<file path="src/rtl/coin_acceptor_if.sv">
// Coin acceptor handshake bundle: coin/cancel inputs from the user side,
// controller status inputs, and paid/change/reject/busy/credit outputs.
interface coin_acceptor_if #(
  parameter int CREDIT_W = 5
);
  logic                i_coin_1;
  logic                i_coin_2;
  logic                i_coin_5;
  logic                i_cancel;
  logic                i_coinreturn;
  logic                i_cycle_done;
  logic                o_coin;
  logic                o_change;
  logic                o_reject;
  logic                o_busy;
  logic [CREDIT_W-1:0] o_credit;

  modport master (
    output i_coin_1,
    output i_coin_2,
    output i_coin_5,
    output i_cancel,
    output i_coinreturn,
    output i_cycle_done,
    input  o_coin,
    input  o_change,
    input  o_reject,
    input  o_busy,
    input  o_credit
  );

  modport slave (
    input  i_coin_1,
    input  i_coin_2,
    input  i_coin_5,
    input  i_cancel,
    input  i_coinreturn,
    input  i_cycle_done,
    output o_coin,
    output o_change,
    output o_reject,
    output o_busy,
    output o_credit
  );
endinterface

</file>
<file path="src/rtl/coin_acceptor.sv">
// Coin acceptor: collects 1/2/5 coins up to PRICE, returns change,
// holds paid level until wash done, refunds on cancel or coin return.
// Ports: i_clk, i_rst (async, active-high), bus (coin_acceptor_if.slave).
module coin_acceptor #(
  parameter int PRICE    = 10,
  parameter int CREDIT_W = 5
) (
  input  logic           i_clk,
  input  logic           i_rst,
  coin_acceptor_if.slave bus
);

  typedef enum logic [1:0] {
    COLLECT,
    CHANGE,
    PAID,
    REFUND
  } state_t;

  localparam logic [CREDIT_W:0]   PRICE_S =
    (CREDIT_W+1)'(PRICE);
  localparam logic [CREDIT_W-1:0] PRICE_C =
    CREDIT_W'(PRICE);

  state_t              state_q;
  logic [CREDIT_W-1:0] credit_q;
  logic [CREDIT_W-1:0] count_q;
  logic                reject_q;

  logic [3:0]          val;
  logic [CREDIT_W:0]   sum;
  logic [CREDIT_W:0]   diff;
  logic                coin_any;
  logic                ret;

  always_comb begin
    val = {3'b000, bus.i_coin_1}
        + {2'b00, bus.i_coin_2, 1'b0}
        + (bus.i_coin_5 ? 4'd5 : 4'd0);
    // One extra bit so credit + coin value never wraps.
    sum = {1'b0, credit_q}
        + {{(CREDIT_W-3){1'b0}}, val};
    diff = sum - PRICE_S;
    coin_any = bus.i_coin_1
             | bus.i_coin_2
             | bus.i_coin_5;
  end

  always_ff @(posedge i_clk or posedge i_rst) begin
    if (i_rst) begin
      state_q  <= COLLECT;
      credit_q <= '0;
      count_q  <= '0;
      reject_q <= 1'b0;
    end else begin
      // Coins are only credited while collecting.
      reject_q <= coin_any
                & (state_q != COLLECT);
      unique case (state_q)
        COLLECT: begin
          if (bus.i_cancel) begin
            credit_q <= '0;
            if (sum != '0) begin
              state_q <= REFUND;
              count_q <= sum[CREDIT_W-1:0];
            end
          end else if (sum > PRICE_S) begin
            state_q  <= CHANGE;
            count_q  <= diff[CREDIT_W-1:0];
            credit_q <= '0;
          end else if (sum == PRICE_S) begin
            state_q  <= PAID;
            credit_q <= '0;
          end else begin
            credit_q <= sum[CREDIT_W-1:0];
          end
        end
        CHANGE: begin
          count_q <= count_q - 1'b1;
          if (count_q == CREDIT_W'(1))
            state_q <= PAID;
        end
        PAID: begin
          if (bus.i_cycle_done) begin
            state_q  <= COLLECT;
            credit_q <= '0;
          end else if (bus.i_coinreturn) begin
            state_q <= REFUND;
            count_q <= PRICE_C;
          end
        end
        REFUND: begin
          count_q <= count_q - 1'b1;
          if (count_q == CREDIT_W'(1)) begin
            state_q  <= COLLECT;
            credit_q <= '0;
          end
        end
      endcase
    end
  end

  // Outputs decode from registers only.
  assign ret = (state_q == CHANGE)
             | (state_q == REFUND);

  assign bus.o_coin   = (state_q == PAID);
  assign bus.o_change = ret;
  assign bus.o_busy   = ret;
  assign bus.o_reject = reject_q;

  always_comb begin
    bus.o_credit = credit_q;
    unique case (1'b1)
      (state_q == PAID): bus.o_credit = PRICE_C;
      ret:               bus.o_credit = count_q;
      default:           bus.o_credit = credit_q;
    endcase
  end

endmodule
</file>
<file path="src/flat_wrapper.sv">
// flat-port wrapper written by rule: the top's interface ports become plain ports
module coin_acceptor_flat 
#(
  parameter int PRICE    = 10,
  parameter int CREDIT_W = 5
)
  (i_clk, i_rst, bus_i_coin_1, bus_i_coin_2, bus_i_coin_5, bus_i_cancel, bus_i_coinreturn, bus_i_cycle_done, bus_o_coin, bus_o_change, bus_o_reject, bus_o_busy, bus_o_credit);
  coin_acceptor_if #(.CREDIT_W(CREDIT_W)) bus_i ();
  input  logic i_clk;
  input  logic i_rst;
  input wire logic [$bits(bus_i.i_coin_1)-1:0] bus_i_coin_1;
  input wire logic [$bits(bus_i.i_coin_2)-1:0] bus_i_coin_2;
  input wire logic [$bits(bus_i.i_coin_5)-1:0] bus_i_coin_5;
  input wire logic [$bits(bus_i.i_cancel)-1:0] bus_i_cancel;
  input wire logic [$bits(bus_i.i_coinreturn)-1:0] bus_i_coinreturn;
  input wire logic [$bits(bus_i.i_cycle_done)-1:0] bus_i_cycle_done;
  output wire logic [$bits(bus_i.o_coin)-1:0] bus_o_coin;
  output wire logic [$bits(bus_i.o_change)-1:0] bus_o_change;
  output wire logic [$bits(bus_i.o_reject)-1:0] bus_o_reject;
  output wire logic [$bits(bus_i.o_busy)-1:0] bus_o_busy;
  output wire logic [$bits(bus_i.o_credit)-1:0] bus_o_credit;
  assign bus_i.i_coin_1 = bus_i_coin_1;
  assign bus_i.i_coin_2 = bus_i_coin_2;
  assign bus_i.i_coin_5 = bus_i_coin_5;
  assign bus_i.i_cancel = bus_i_cancel;
  assign bus_i.i_coinreturn = bus_i_coinreturn;
  assign bus_i.i_cycle_done = bus_i_cycle_done;
  assign bus_o_coin = bus_i.o_coin;
  assign bus_o_change = bus_i.o_change;
  assign bus_o_reject = bus_i.o_reject;
  assign bus_o_busy = bus_i.o_busy;
  assign bus_o_credit = bus_i.o_credit;
  coin_acceptor #(.PRICE(PRICE), .CREDIT_W(CREDIT_W)) u_core (.i_clk(i_clk), .i_rst(i_rst), .bus(bus_i));
endmodule
</file>
<file path="config.mk">
export PLATFORM = asap7
export DESIGN_NAME = coin_acceptor_flat
export DESIGN_NICKNAME = d
export VERILOG_FILES = /design/src/rtl/coin_acceptor_if.sv /design/src/rtl/coin_acceptor.sv /design/src/flat_wrapper.sv
export SDC_FILE = /design/constraint.sdc
export NUM_CORES = 1
export LEC_CHECK = 0
export ABC_AREA = 1
export BUFFER_PORTS_ARGS = -buffer_cell BUFx2_ASAP7_75t_R
export CELL_PAD_IN_SITES_DETAIL_PLACEMENT = 2
export CELL_PAD_IN_SITES_GLOBAL_PLACEMENT = 2
export CORE_MARGIN = 1.5
export CORE_UTILIZATION = 37
export CORNER = TC
export DETAILED_ROUTE_END_ITERATION = 7
export PLACE_DENSITY_LB_ADDON = 0.1
export SLEW_MARGIN = 10
export SYNTH_ARGS = -nofsm -noshare
export SYNTH_HDL_FRONTEND = slang
export SYNTH_SLANG_ARGS = --single-unit
</file>
<file path="constraint.sdc">
# times in ps, capacitances in fF
create_clock -name i_clk -period 490 [get_ports i_clk]
set_input_delay 24.5 -clock i_clk [delete_from_list [all_inputs] [get_ports i_clk]]
set_output_delay 24.5 -clock i_clk [all_outputs]
set_load 2 [all_outputs]
</file>
==> results of run 1 <==
[worst max-delay path by stage]
stage / end / start / slack (ps) / depth (start not counted)
floorplan: u_core.count_q[0] / u_core.credit_q[0] / 46 / 11
global placement: u_core.count_q[1] / bus_i_coin_1 / 25 / 13
detailed placement: u_core.count_q[4] / bus_i_coin_1 / 15 / 14
CTS: u_core.count_q[3] / u_core.credit_q[0] / 17 / 11
global route: u_core.count_q[3] / u_core.credit_q[0] / 5 / 10
finish: u_core.count_q[3] / u_core.credit_q[0] / 21 / 11
[through the flow]
step	std cells	cell area, um2
floorplan	178	19.5
global placement	240	21.7
detailed placement	240	21.7
CTS	244	22.1
global route	244	22.1
finish	244	22.1
[routing by layer]
| layer | vias up | share of wire, % | global-route usage, % |
|---|---|---|---|
| M1 | 573 | - | - |
| M2 | 820 | 43 | 13.0 |
| M3 | 31 | 51 | 11.7 |
| M4 | 12 | 2.9 | 0.801 |
| M5 | 0 | 2.4 | 1.74 |
| M6 | 0 | 0 | 0 |
| M7 | - | 0 | 0 |
[final cells by class]
type | count | area [um2]
multi-input cells | 114 | 12.4
fillers | 367 | 28.0
repair buffers | 16 | 1.17
well taps | 52 | 1.52
clock buffers | 4 | 0.394
flip-flops and latches | 12 | 4.55
inverters | 34 | 1.52
tie cells | 12 | 0.525
[logic make-up after synthesis]
| family | count (synthesis) | share of synthesized area, % |
|---|---|---|
| fa+ha+maj | 3 | 2.84 |
| compound gates | 51 | 31.2 |
| flops | 12 | 23.9 |
| buf+inv | 40 | 10.7 |
| other cells | 1 | 0.230 |
| xor+xnor | 3 | 2.53 |
| simple gates | 57 | 28.6 |
[power groups by stage]
stage          Sequential [mW]  Clock (mW)  Combinational (mW)
3_3_place_gp            0.0677           0               0.236
2_1_floorplan           0.0625           0               0.206
5_1_grt                 0.0686      0.0244               0.250
3_5_place_dp            0.0682           0               0.239
6_report                0.0673      0.0230               0.237
4_1_cts                 0.0673      0.0232               0.240
[state kept, by name, indices dropped and copies added, names as in the netlist]
signal / cells
u_core.bus.o_reject: 1
u_core.count_q: 5
u_core.credit_q: 4
u_core.state_q: 2
[synth_stat cells (all sizes together)]
| library cell | n | area, um2 |
|---|---|---|
| FA | 2 | 0.408 |
| NOR3 | 2 | 0.321 |
| AO22 | 2 | 0.262 |
| TIEHI | 1 | 0.0437 |
| NAND2 | 28 | 2.51 |
| OA21 | 9 | 0.919 |
| NOR2 | 12 | 1.05 |
| AOI21 | 11 | 1.28 |
| NAND3 | 3 | 0.481 |
| OAI21 | 14 | 1.63 |
| AND2 | 3 | 0.262 |
| OR3 | 2 | 0.175 |
| AOI211 | 1 | 0.175 |
| MAJ | 1 | 0.131 |
| DFFASRHQN | 12 | 4.55 |
| AO32 | 1 | 0.117 |
| BUF | 6 | 0.510 |
| AO21 | 6 | 0.525 |
| AND3 | 6 | 0.525 |
| OR5 | 1 | 0.117 |
| AOI22 | 3 | 0.437 |
| INV | 34 | 1.52 |
| XOR2 | 3 | 0.481 |
| OAI22 | 4 | 0.583 |
==> results.md, run 1 <==
- Status: finished, final reports clean
- Post-route worst setup slack: 20.5 ps
- Share of layout cells above drive strength 1: 20.3%
- Max Slew Vio Count: 0
- Total CTS buffers: 3
- CTS tree: done
- Post-route ant nets: 0
- Worst r2r path cells: 11
- Crit path max-delay family: simple AND/OR/NAND/NOR gates
- Final worst-path cycle share: 95.8%
- Hold Violations, Final: 0
- Overflow after GRT: 0
- Slowest cell on crit path: FAx1
- CP max stage delay: 101 ps
- Initial core utilization: 38.0%
- DRT Pass-1 Iters: 3
- Max Root-Sink Buffers: 2
- Gate power share: 72.4%
- IO Count: 17
- P_sw: 0.177 mW
- Crit start category: register
- Peak Freq: 2.13 GHz
- Worst-path clk slew: 24 ps
- Buf/Inv on CP: 0
- LEAKAGE: 14.0 nW
- Die Y: 10.2 um
- Total GRT Usage: 5.66%
- Data arrival time of the worst path: 494 ps
- R2R setup slack: 21 ps
- Wirelength, routed: 451 um
- Skew final: 3.26 ps
- Core box area: 50.0 um2
- Die width: 10.2 um
- Fin Hold WS: 5.12 ps
- DRC: 0
- Setup crit end kind: register
- Commonest non-fill, non-tap cell in the layout: INVx1
- Final HPWL DP: 391 um
- H-Tree Depth: 1
- Yosys Warn Count: 1
- Detailed-route wire length per cell: 1.85 um
- Synth Instances: 167
- Post-CTS Hold Buffers: 0
- Critical Path Fanout Max: 7
- Final Setup Violations: 0
- Yosys cell types: 27
- Sw Share: 54.0%
- Die area: 103 um2
- First-pass GRT wire length: 725 um
- CP required: 514 ps
- Synthesized cell area: 19.0 um2
- Cells along the critical path: OR3x1, MAJx2, OAI21x1, FAx1, NOR2x1, OAI21x1, NOR2x1, OAI21x1, OAI21x1, NAND2x1, NAND2x1
- Setup TNS: 0 ps
- WL M2: 193 um
- Power share of the clock group: 7.0%
- Vias per cell: 5.89
- Pwr Density: 14800 mW/mm2
- Max VDD drop: 1920 uV
- DR iter-0 viols: 7
- Largest net degree at the start of global routing: 15
- Seq/Total Area, Yosys: 23.9%
- Dpl ws: 15.4 ps
- RSZ-0062 raised after global routing: no
- Worst r2r src: u_core.credit_q[0]
- Slew HR: 63.7%
- Max-cap violations: 0
- Final Critical Period: 469 ps
- Post-cts resize count: 0
- Clk sinks: 12
- I/O Buffers: 16
- Commonest cells after routing, fill and taps aside: INVx1 (32), NAND2x1 (27), BUFx2 (19), OAI21x1 (14)
- Vias in the first global route: 1438
- Crit Path Category: register to register
- Diode count: 0
- Slew @ Worst Pin: 116 ps
- Hold Path Class: input pin to asynchronous set/reset pin
- M3 wire length: 232 um
- Root Driver: BUFx2
- Core Util, Final: 44.1%
- Setup repair bufs after CTS: 0
- Clock Latency Late Sink: 41 ps
- Tot Pwr: 0.327 mW
- Nets@finish: 203
- Worst R2R End: u_core.count_q[3]
- Synth Register Bits: 12
- Internal Power: 0.150 mW
- Flop pwr share: 20.5%
- M4 WL: 13 um
- Placer congestion estimate: 0.519
- Area Growth Syn to Fin: 16.0%
- Vias: 1436
- Rows: 26
- Mean Syn Cell Area: 0.114 um2
- Most used cell, CP: OAI21x1
(Power assumes the default switching activity.)
==> inputs of run 2 (changes only) <==
==> constraint.sdc (replaced) <==
# times in ps, capacitances in fF
create_clock -name i_clk -period 490 [get_ports i_clk]
set_input_delay 49 -clock i_clk [delete_from_list [all_inputs] [get_ports i_clk]]
set_output_delay 49 -clock i_clk [all_outputs]
set_load 2 [all_outputs]
==> run 2 against run 1 <==
  * Total power up 1.1%
  * Combinational power about the same
  * Largest power group unchanged
  * Clock power about the same
  * Global-route usage up 0.19 points
  * Maximum frequency up 2.2%
  * Worst setup slack better by 9.9 ps
  * Highest routed layer unchanged
  * Register-to-register slack better by 9.9 ps
==> results.md, run 2 (same netlist as run 1, synthesis figures left out) <==
- Status: finished, final reports clean
- Vias in the first global route: 1518 (+5.6%)
- LEAKAGE: 14.3 nW (+1.9%)
- Slew HR: 63.1% (-0.59 points)
- DRT Pass-1 Iters: 2 (-1)
- Clk sinks: 12 (unchanged)
- First-pass GRT wire length: 749 um (+3.3%)
- Diode count: 0 (unchanged)
- Rows: 26 (unchanged)
- Vias per cell: 5.98 (+1.6%)
- Slew @ Worst Pin: 118 ps (+1.90 ps)
- Skew final: 2.86 ps (-0.398 ps)
- M3 Use GR: 12.5% (+0.80 points)
- Root Driver: BUFx2
- CP required: 516 ps (+2 ps)
- Worst-path clk slew: 24 ps (about the same)
- Cell Area, Placed: 21.8 um2 (+0.81%)
- Initial core utilization: 38.0% (unchanged)
- Final Critical Period: 460 ps (-9.89 ps)
- Clock Latency Late Sink: 42 ps (about the same)
- Core box area: 50.0 um2 (unchanged)
- Die Y: 10.2 um (unchanged)
- Placer congestion estimate: 0.516 (-0.56%)
- Total CTS buffers: 3 (unchanged)
- Post-cts resize count: 0 (unchanged)
- Largest net degree at the start of global routing: 15 (unchanged)
- RSZ-0062 raised after global routing: no
- IO Count: 17 (unchanged)
- M2 Use GR: 13.0% (about the same)
- Hold Path Class: input pin to asynchronous set/reset pin
- Max Slew Vio Count: 0 (unchanged)
- Tot Pwr: 0.331 mW (+1.1%)
- R2R setup slack: 30 ps (+10 ps)
- Max-cap violations: 0 (unchanged)
- Flop pwr share: 20.4% (about the same)
- Final worst-path cycle share: 93.8% (-2.0 points)
- Post-route ant nets: 0 (unchanged)
- Nets@finish: 205 (+0.99%)
- Sw Share: 53.8% (-0.20 points)
- I/O Buffers: 16 (unchanged)
- Commonest cells after routing, fill and taps aside: INVx1 (32), NAND2x1 (27), BUFx2 (19), OAI21x1 (14)
- CTS tree: done
- Crit start category: register
- Area Growth Syn to Fin: 16.9%
- Die width: 10.2 um (unchanged)
- Hold Violations, Final: 0 (unchanged)
- Detailed-route wire length per cell: 1.88 um (+1.8%)
- DR iter-0 viols: 14 (+7)
- Setup repair bufs after CTS: 0 (unchanged)
- Max FFs per register: 5 (unchanged)
- Top Usage Layer GRT: M2
- Post-route design area: 22.2 um2 (+0.79%)
- Max Root-Sink Buffers: 2 (unchanged)
- DRC: 0 (unchanged)
- Overflow after GRT: 0 (unchanged)
- Data arrival time of the worst path: 486 ps (-8 ps)
- P_sw: 0.178 mW (+0.76%)
- Top flop regs: u_core.count_q: 5 flops, u_core.credit_q: 4 flops, u_core.state_q: 2 flops
- Final Setup Violations: 0 (unchanged)
- Total GRT Usage: 5.84% (+0.19 points)
- Setup crit end kind: register
- Final HPWL DP: 395 um (+0.89%)
- Peak Freq: 2.18 GHz (+2.2%)
- Share of layout cells above drive strength 1: 21.1% (+0.82 points)
- H-Tree Depth: 1 (unchanged)
- Internal Power: 0.153 mW (+1.6%)
- M4 usage: 0.841% (+0.040 points)
- Vias: 1471 (+2.4%)
- Die area: 103 um2 (unchanged)
- Largest Register: u_core.count_q
- Power share of the clock group: 7.0% (about the same)
- Gate power share: 72.6% (+0.2 points)
- Wirelength, routed: 463 um (+2.7%)
- Crit Path Category: register to register
- Post-CTS Hold Buffers: 0 (unchanged)
- Pwr Density: 14900 mW/mm2 (+0.34%)
- Max VDD drop: 2060 uV (+7.2%)
- Commonest non-fill, non-tap cell in the layout: INVx1
- Critical Path Fanout Max: 7 (unchanged)
## run 2: changes by cell type in the layout (fill, tap and decap cells not counted)
cell | previous run | this run
BUFx3 | 0 | 2
## run 2: power by group through the flow
stage                     registers, mW  logic (mW)  clock network, mW
final                            0.0675       0.240             0.0233
after global routing             0.0691       0.254             0.0245
after CTS                        0.0678       0.243             0.0238
after detailed placement         0.0687       0.242                  0
after global placement           0.0680       0.239                  0
after floorplan                  0.0625       0.206                  0
## run 2: worst max-delay path: stages (launching register included)
cell and delay, ps:
DFFASRHQNx1 80, INVx1 33, NOR2x1 31, OAI21x1 24, FAx1 92, INVx1 50
NAND2x2 29, OAI21x1 17, OAI21x1 48, NAND2x1 19, NAND2x1 17
## run 2: final timing paths
| kind | startpoint | to | cells past startpoint |
|---|---|---|---|
| min in group i_clk | bus_i_coin_2 | u_core.bus.o_reject | 2 |
| hold reg to reg | u_core.credit_q[0] | u_core.credit_q[0] | 1 |
| setup / recovery | u_core.credit_q[2] | u_core.count_q[3] | 10 |
| setup reg to reg | u_core.credit_q[2] | u_core.count_q[3] | 10 |
| hold / removal | i_rst | u_core.credit_q[1] | 2 |
| max in group asynchronous | i_rst | u_core.bus.o_reject | 2 |
## run 2: layout make-up
type                       count  area [um2]
tap                           52        1.52
multi-input combinational    114        12.4
inverter                      34        1.52
sequential                    12        4.55
clock buffer                   4       0.394
tie                           12       0.525
fill                         368        27.8
timing repair buffer          18        1.34
## run 2: metal layers
metal  vias up  routed length [um]  part of all wire [%]
M1         577                   -                     -
M2         837                 188                    41
M3          44                 241                    52
M4          13                  21                   4.5
M5           0                  12                   2.6
M6           0                   0                     0
M7           -                   0                     0
## run 2: stage by stage
stage | hold WS [ps] | worst slack [ps] | cells | setup TNS [ps] | utilization (%)
after global routing | 27.8 | 7.41 | 246 | 0 | 44.4
final | 28.7 | 30.4 | 246 | 0 | 44.4
after floorplan | 52.6 | 33.7 | 178 | 0 | -
after global placement | 66.6 | 2.36 | 242 | 0 | 43.6
after detailed placement | 67.0 | -7.95 | 242 | -22.1 | 43.6
after CTS | 29.0 | 28.5 | 246 | 0 | 44.4
==> inputs of run 3 (changes only) <==
- REMOVE_ABC_BUFFERS: not set -> 1
==> run 3 against run 2 <==
  * Non-clock buffer count unchanged
  * Via count up 0.41%
  * Sequential share of layout area unchanged
  * Sequential cell count unchanged
  * Maximum frequency up 0.26%
  * Die area unchanged
  * Clock skew up 0.12 ps
  * First-iteration DRC count down 14%
  * Cell count unchanged
  * Total power down 0.13%
  * Critical path type unchanged
  * Largest cell class unchanged
==> results.md, run 3 (same netlist as run 1, synthesis figures left out) <==
- DR iter-0 viols: 12 (-2)
- Most used cell, CP: OAI21x1
- Peak Freq: 2.18 GHz (+0.26%)
- Dpl ws: -7.63 ps (+0.317 ps)
- Root Driver: BUFx2
- Vias per cell: 6.00 (+0.41%)
- Area Growth Syn to Fin: 16.9% (unchanged)
- Crit Path Category: register to register
- Slew @ Worst Pin: 123 ps (+4.94 ps)
- Post-route worst setup slack: 31.6 ps (+1.21 ps)
- Nets@finish: 205 (unchanged)
- Die Y: 10.2 um (unchanged)
- Max FFs per register: 5 (unchanged)
- Post-route ant nets: 0 (unchanged)
- First-pass GRT wire length: 739 um (-1.3%)
- Cells along the critical path: INVx1, NOR2x1, OAI21x1, FAx1, NOR2x1, OAI21x1, NOR2x1, OAI21x1, OAI21x1, NAND2x1, OAI21x1
- Status: finished, final reports clean
- Total GRT Usage: 5.72% (-0.12 points)
- LEAKAGE: 14.3 nW (unchanged)
- Crit start category: register
- Setup repair bufs after CTS: 0 (unchanged)
- Top flop regs: u_core.count_q: 5 flops, u_core.credit_q: 4 flops, u_core.state_q: 2 flops
- Max VDD drop: 2000 uV (-2.8%)
- Fill cells: 373 (+1.4%)
- CTS tree: done
- Diode count: 0 (unchanged)
- H-Tree Depth: 1 (unchanged)
- IO Count: 17 (unchanged)
- Placer congestion estimate: 0.517 (+0.27%)
- Slowest cell on crit path: FAx1
- Vias: 1477 (+0.41%)
- Total CTS buffers: 3 (unchanged)
- Final Critical Period: 458 ps (-1.21 ps)
- Skew final: 2.98 ps (+0.121 ps)
- Vias in the first global route: 1507 (-0.72%)
- Max-cap violations: 0 (unchanged)
- Max Root-Sink Buffers: 2 (unchanged)
- Worst-path clk slew: 24 ps (about the same)
- Initial core utilization: 38.0% (unchanged)
- Wirelength, routed: 454 um (-1.9%)
- Core box area: 50.0 um2 (unchanged)
- Commonest non-fill, non-tap cell in the layout: INVx1
- Hold Violations, Final: 0 (unchanged)
- I/O Buffers: 16 (unchanged)
- Hold Path Class: input pin to asynchronous set/reset pin
- Slew HR: 61.6% (-1.5 points)
- Largest Register: u_core.count_q
- Largest net degree at the start of global routing: 15 (unchanged)
- DRC: 0 (unchanged)
- Max Slew Vio Count: 0 (unchanged)
- DRT Pass-1 Iters: 3 (+1)
- Pwr Density: 14900 mW/mm2 (-0.13%)
- Share of layout cells above drive strength 1: 21.1% (unchanged)
- CP required: 512 ps (-4 ps)
- Detailed-route wire length per cell: 1.85 um (-1.9%)
- Core Util, Final: 44.4% (unchanged)
- Clock Latency Late Sink: 41 ps (about the same)
- Commonest cells after routing, fill and taps aside: INVx1 (32), NAND2x1 (27), BUFx2 (19), OAI21x1 (14)
- Final HPWL DP: 397 um (+0.68%)
- Die width: 10.2 um (unchanged)
- Buf/Inv on CP: 1 (-1)
- Overflow after GRT: 0 (unchanged)
- Crit path max-delay family: compound AO/OA/AOI/OAI gates
- Tot Pwr: 0.331 mW (-0.13%)
- Clk sinks: 12 (unchanged)
- Setup crit end kind: register
- CP max stage delay: 100 ps (+8 ps)
- Die area: 103 um2 (unchanged)
- Post-CTS Hold Buffers: 0 (unchanged)
- Post-cts resize count: 0 (unchanged)
- RSZ-0062 raised after global routing: no
- Final worst-path cycle share: 93.6% (-0.25 points)
- Critical Path Fanout Max: 7 (unchanged)
- Final Setup Violations: 0 (unchanged)
- Rows: 26 (unchanged)
- Data arrival time of the worst path: 481 ps (-5 ps)
-- run 3: cell counts in the layout (fill, tap and decap cells not counted) --
No cell type changed its count.
-- run 3: final cells by class --
class                           count  area (um2)  area share (%)
Multi-Input combinational cell    114        12.4            55.7
Sequential cell                    12        4.55            20.5
Inverter                           34        1.52            6.82
Tap cell                           52        1.52            6.82
Timing Repair Buffer               18        1.34            6.03
Tie cell                           12       0.525            2.36
Clock buffer                        4       0.394            1.77
-- run 3: report_power, final --
part	total, mW	switching (mW)	internal (mW)
Sequential	0.0675	0.0198	0.0477
Clock	0.0231	0.0100	0.0131
Combinational	0.240	0.148	0.0920
-- run 3: per-stage QoR --
stage | cells | hold WS, ps | TNS (ps) | area, um2
after floorplan | 172 | 52.6 | 0 | 19.0
after global placement | 242 | 66.9 | 0 | 21.8
after detailed placement | 242 | 67.0 | -29.7 | 21.8
after CTS | 246 | 27.9 | 0 | 22.2
after global routing | 246 | 27.8 | 0 | 22.2
final | 246 | 28.3 | 0 | 22.2
-- run 3: metal layers --
layer  global-route usage, %  vias up  wire (um)
M1                         -      577          -
M2                      12.1      851        185
M7                         0        -          0
M5                      1.87        0         14
M4                     0.761       11         15
M3                      12.7       38        238
M6                         0        0          0
-- run 3: final timing paths --
check	start	endpoint	slack [ps]	depth (start not counted)
max in group asynchronous	i_rst	u_core.state_q[1]	437	2
min reg2reg	u_core.credit_q[3]	u_core.credit_q[3]	67	1
min in group i_clk	bus_i_coin_2	u_core.bus.o_reject	35	2
max	u_core.credit_q[2]	u_core.count_q[4]	32	11
max reg2reg	u_core.credit_q[2]	u_core.count_q[4]	32	11
min	i_rst	u_core.count_q[1]	28	2
